`src/rtl/spi_xfer_arbiter.sv`:
```
// Round-robin arbiter that shares one SPI master/slave datapath among NUM_REQ clients,
// sequencing load, settle, shift and completion for one byte exchange per grant.
module spi_xfer_arbiter #(
  parameter int unsigned NUM_REQ   = 3,
  parameter int unsigned XFER_BITS = 8
) (
  input  logic                   clk,
  input  logic                   rst,
  input  logic [NUM_REQ-1:0]     req,
  input  logic [2*NUM_REQ-1:0]   req_slave,
  input  logic [8*NUM_REQ-1:0]   req_data,
  output logic [NUM_REQ-1:0]     grant,
  output logic [NUM_REQ-1:0]     done,
  output logic                   err,
  output logic [7:0]             rsp_data,
  output logic                   busy,
  output logic [1:0]             slave_selection,
  output logic                   loadM,
  output logic                   loadS,
  output logic                   sendM,
  output logic                   recieveM,
  output logic [7:0]             Master_Data,
  input  logic [7:0]             M_recieved_Data
);

  localparam int unsigned PtrW = (NUM_REQ > 1) ? $clog2(NUM_REQ) : 1;
  localparam int unsigned CntW = (XFER_BITS > 1) ? $clog2(XFER_BITS) : 1;

  localparam logic [2:0] StIdle  = 3'd0;
  localparam logic [2:0] StLoad  = 3'd1;
  localparam logic [2:0] StGap   = 3'd2;
  localparam logic [2:0] StShift = 3'd3;
  localparam logic [2:0] StDone  = 3'd4;
  localparam logic [2:0] StErr   = 3'd5;

  logic [2:0]         state_q, state_d;
  logic [PtrW-1:0]    ptr_q, ptr_d;
  logic [CntW-1:0]    cnt_q, cnt_d;
  logic [NUM_REQ-1:0] grant_q, grant_d;
  logic [1:0]         slave_q, slave_d;
  logic [7:0]         data_q, data_d;
  logic [7:0]         rsp_q, rsp_d;

  logic               found;
  logic [PtrW-1:0]    win, cand, win_nxt;
  logic [1:0]         win_slave;

  // First requester at or after ptr, searching circularly.
  always_comb begin
    found = 1'b0;
    win   = '0;
    cand  = '0;
    for (int unsigned i = 0; i < NUM_REQ; i++) begin
      cand = PtrW'((32'(ptr_q) + i) % NUM_REQ);
      if (!found && req[cand]) begin
        found = 1'b1;
        win   = cand;
      end
    end
  end

  assign win_nxt   = (32'(win) == NUM_REQ - 1) ? '0 : win + 1'b1;
  assign win_slave = req_slave[2*win +: 2];

  always_comb begin
    state_d = state_q;
    ptr_d   = ptr_q;
    cnt_d   = cnt_q;
    grant_d = grant_q;
    slave_d = slave_q;
    data_d  = data_q;
    rsp_d   = rsp_q;
    case (state_q)
      StIdle: begin
        if (found) begin
          grant_d      = '0;
          grant_d[win] = 1'b1;
          slave_d      = win_slave;
          data_d       = req_data[8*win +: 8];
          ptr_d        = win_nxt;
          state_d      = (win_slave == 2'b00) ? StErr : StLoad;
        end
      end
      StLoad: state_d = StGap;
      StGap: begin
        cnt_d   = '0;
        state_d = StShift;
      end
      StShift: begin
        if (cnt_q == CntW'(XFER_BITS - 1)) begin
          state_d = StDone;
        end else begin
          cnt_d = cnt_q + 1'b1;
        end
      end
      StDone: begin
        rsp_d   = M_recieved_Data;
        grant_d = '0;
        state_d = StIdle;
      end
      StErr: begin
        grant_d = '0;
        state_d = StIdle;
      end
      default: state_d = StIdle;
    endcase
  end

  always_ff @(posedge clk or negedge rst) begin
    if (!rst) begin
      state_q <= StIdle;
      ptr_q   <= '0;
      cnt_q   <= '0;
      grant_q <= '0;
      slave_q <= 2'b00;
      data_q  <= 8'h00;
      rsp_q   <= 8'h00;
    end else begin
      state_q <= state_d;
      ptr_q   <= ptr_d;
      cnt_q   <= cnt_d;
      grant_q <= grant_d;
      slave_q <= slave_d;
      data_q  <= data_d;
      rsp_q   <= rsp_d;
    end
  end

  logic dp_active;
  assign dp_active = (state_q == StLoad) || (state_q == StGap) ||
                     (state_q == StShift) || (state_q == StDone);

  assign grant           = grant_q;
  assign busy            = (state_q != StIdle);
  assign loadM           = (state_q == StLoad);
  assign loadS           = (state_q == StLoad);
  assign sendM           = (state_q == StShift);
  assign recieveM        = (state_q == StShift);
  assign slave_selection = dp_active ? slave_q : 2'b00;
  assign Master_Data     = dp_active ? data_q : 8'h00;
  assign done            = ((state_q == StDone) || (state_q == StErr)) ? grant_q : '0;
  assign err             = (state_q == StErr);
  // Received byte is visible in the done cycle itself, then held until the next done.
  assign rsp_data        = (state_q == StDone) ? M_recieved_Data : rsp_q;

endmodule

```
`config.mk`:
```
export PLATFORM = asap7
export DESIGN_NAME = spi_xfer_arbiter
export DESIGN_NICKNAME = d
export VERILOG_FILES = /design/src/rtl/spi_xfer_arbiter.sv
export SDC_FILE = /design/constraint.sdc
export NUM_CORES = 1
export LEC_CHECK = 0
export ABC_AREA = 1
export ABC_CLOCK_PERIOD_IN_PS = 630
export BUFFER_PORTS_ARGS = -buffer_cell BUFx2_ASAP7_75t_R
export CAP_MARGIN = 0
export CORE_MARGIN = 1.5
export CORE_UTILIZATION = 32
export CORNER = WC
export DETAILED_ROUTE_END_ITERATION = 10
export GPL_TIMING_DRIVEN = 0
export PLACE_DENSITY = 0.6
export SLEW_MARGIN = 20
export SYNTH_ARGS = -nofsm -noshare
export SYNTH_HDL_FRONTEND = slang
export SYNTH_SLANG_ARGS = --single-unit
```
`constraint.sdc`:
```
# times in ps, capacitances in fF
create_clock -name clk -period 630 [get_ports clk]
set_input_delay 31.5 -clock clk [delete_from_list [all_inputs] [get_ports clk]]
set_output_delay 31.5 -clock clk [all_outputs]
set_load 0.5 [all_outputs]
```
==> impl_metrics.csv <==
group,metric,value,unit
timing,fin_skew,6.72,ps
power,p_leak,363,nW
timing,worst_slack,113,ps
clock_tree,clkTransAtPathRegs,42,ps
critical_path,path_cells,"BUFx2, INVx1, OR3x1, BUFx2, NAND2x1, AND2x2, BUFx2",
timing,max_slew_margin,37.1,%
floorplanning,pin_count,73,
logic_synthesis,syn_inst,203,
cells_and_area,multiInputGateArea,13.6,µm²
job,maxCapViolCount,0,
critical_path,crit_path_frequent_cell,"BUFx2",
timing,fin_crit_sh,82.1,%
clock_tree,clock_latency,72,ps
logic_synthesis,synth_warnings,1,
detailed_routing,first_pass_iters,2,
global_routing,grt_pass1_wl,1020,µm
timing,max_freq,1.93,GHz
logic_synthesis,synth_compound_area_share,21.5,%
global_routing,grt_pass1_vias,2098,
detailed_routing,dr_total_vias,2107,
cells_and_area,final_net_count,362,
detailed_routing,drc,0,
timing,rsz0062_at_grt,"no",
global_routing,grtUsageTotal,5.25,%
critical_path,crit_path_max_fanout,10,
placement,hpwl,503,µm
floorplanning,std_cell_rows,33,
clock_tree,htreeDepth,2,
timing,post-route-min-period,517,ps
detailed_routing,antenna_left,0,
critical_path,cp_slowest_stage_delay,87,ps
cells_and_area,insertedDiodeCount,0,
detailed_routing,drt_iter0_drc,17,
floorplanning,start_util,33.2,%
logic_synthesis,synthDistinctLibCells,31,
critical_path,critPathSlowestCell,"DFFASRHQNx1",
logic_synthesis,synthSimpleGateAreaFrac,28.5,%
cells_and_area,final_cell_mix,"BUFx2 (95), INVx1 (29), DFFASRHQNx1 (29), TIEHIx1 (29), NAND2x1 (20)",
timing,setup_viol,0,
timing,hold_viol_final,0,
logic_synthesis,ys_seq_elements,29,
clock_tree,numCtsBuffers,5,
cells_and_area,postLayoutCoreUtil,45.0,%
critical_path,criticalPathCategory,"flip-flop to output port",
timing,setup_tns,0,ps
detailed_routing,vias_per_cell,5.47,
logic_synthesis,synth_comb_area_leader,"simple AND/OR/NAND/NOR gates",
clock_tree,clockBufferDepth,2,
critical_path,end_kind,"output port",
clock_tree,clock-sinks,29,
placement,io_buffers,72,
power,powerDensity,8020,nW/µm²
power,ir_worst_vdd,1.40,mV
cells_and_area,layout_commonest_cell,"BUFx2",
logic_synthesis,syn-cell-area,27.2,µm²
critical_path,cp.required,599,ps
floorplanning,core-area,81.8,µm²
detailed_routing,wl_per_cell,1.64,µm
floorplanning,chipWidth,12.2,µm
placement,gp_congestion,0.506,
cells_and_area,fillers,503,
floorplanning,die_area,149,µm²
critical_path,startpoint,"state_q[1]",
placement,place_worst_setup_slack,128,ps
detailed_routing,routed_wl,632,µm
timing,worstMarginPinSlew,201,ps
hold_path,hold_class,"primary input to async pin",
critical_path,worst-path-buf-inv,4,
global_routing,global_route.overflow_total,0,
cells_and_area,drive_gt1_share,50.2,%
global_routing,grt_max_degree,30,
logic_synthesis,avgSynthCellArea,0.134,µm²
timing,drv_slew,0,
critical_path,crit_path_start_kind,"flip-flop",
logic_synthesis,yosysSeqAreaShare,40.5,%
clock_tree,cts_tree,"built",
logic_synthesis,synth_fa_ha_area_share,0,%
clock_tree,root_buffer,"BUFx2",
critical_path,arrival,486,ps
cells_and_area,seq_area,11.0,µm²
critical_path,crit_family,"simple AND/OR/NAND/NOR gates",
cells_and_area,area_growth,35.6,%
outcome,status,"complete, no violations",
floorplanning,die_height,12.2,µm
critical_path,reg2reg_from,"ptr_q[0]",
logic_synthesis,yosys.area_share.xor_xnor,0,%
==> cell type report <==
cell class,count,area share [%]
timing repair buffer,81,16.0
tie,29,3.44
clock buffer,7,1.66
inverter,31,3.96
tap,66,5.23
sequential,29,29.8
buffer,11,2.93
multi-input combinational,131,36.9
==> stage by stage <==
step                      total power, W  area (µm²)  instances  hold WS (ps)
final                           0.000295        36.8        385          10.4
after global routing            0.000311        36.8        385          6.74
after CTS                       0.000299        36.8        385          8.89
after detailed placement        0.000273        35.6        369          74.3
after global placement          0.000272        35.6        369          74.0
after floorplan                 0.000228        28.4        231          3.25
==> routing by layer <==
layer / routed length [µm] / GRT usage (%)
M6: 0 / 0
M2: 245 / 10.9
M5: 46 / 2.19
M3: 296 / 10.4
M4: 44 / 2.18
M7: 0 / 0
==> synth_stat cells (all sizes together) <==
| library cell | n | area share [%] |
|---|---|---|
| AND2 | 14 | 4.7 |
| AND3 | 8 | 2.6 |
| AND5 | 2 | 0.86 |
| AO21 | 16 | 5.6 |
| AO22 | 9 | 4.3 |
| AO32 | 1 | 0.43 |
| AOI21 | 2 | 0.86 |
| AOI22 | 1 | 0.54 |
| BUF | 11 | 4.0 |
| DFFASRHQN | 29 | 40 |
| INV | 31 | 5.4 |
| NAND2 | 22 | 7.5 |
| NAND3 | 4 | 2.8 |
| NOR2 | 9 | 3.3 |
| NOR3 | 3 | 1.8 |
| OA21 | 19 | 7.1 |
| OAI21 | 6 | 2.6 |
| OR2 | 12 | 3.9 |
| OR3 | 2 | 0.64 |
| OR4 | 1 | 0.38 |
| TIEHI | 1 | 0.16 |
==> kinds of logic after synthesis <==
family,after synthesis
buffers and inverters,42
and+or+nand+nor,77
other,1
DFF,29
AOI/OAI and AO/OA,54
==> worst paths after layout <==
check	end	slack, ps	cells past startpoint
max	slave_selection[0]	113	7
min	rsp_q[2]	10	2
max reg2reg	data_q[1]	122	12
min reg2reg	cnt_q[1]	91	1
max in group asynchronous	ptr_q[0]	567	2
min in group clk	data_q[5]	12	3
==> sequential cells by signal (all words and copies together), names as in the netlist <==
name and count:
cnt_q 3, data_q 8, grant 3, ptr_q 2, rsp_q 8, slave_q 2
state_q 3
==> worst reg2reg max path: cells and delay by family, from the launching register on <==
kind,cells,stage delay [ps]
buffers and inverters,3,116
flip-flops,1,110
AO/OA/AOI/OAI,3,107
AND/OR/NAND/NOR,6,150
==> report_power, final <==
group / total (W) / switching, W / internal [W] / leakage (nW)
logic: 0.000189 / 0.0000902 / 0.0000981 / 285
registers: 0.0000816 / 0.00000908 / 0.0000724 / 68.3
clock network: 0.0000253 / 0.0000136 / 0.0000117 / 8.96
==> timing repair <==
action	in CTS	in global routing
gates resized for setup	0	0
hold buffers	9	0
setup buffers	0	0
hold endpoints to repair	37	0
Power figures use the tool's default switching activity.
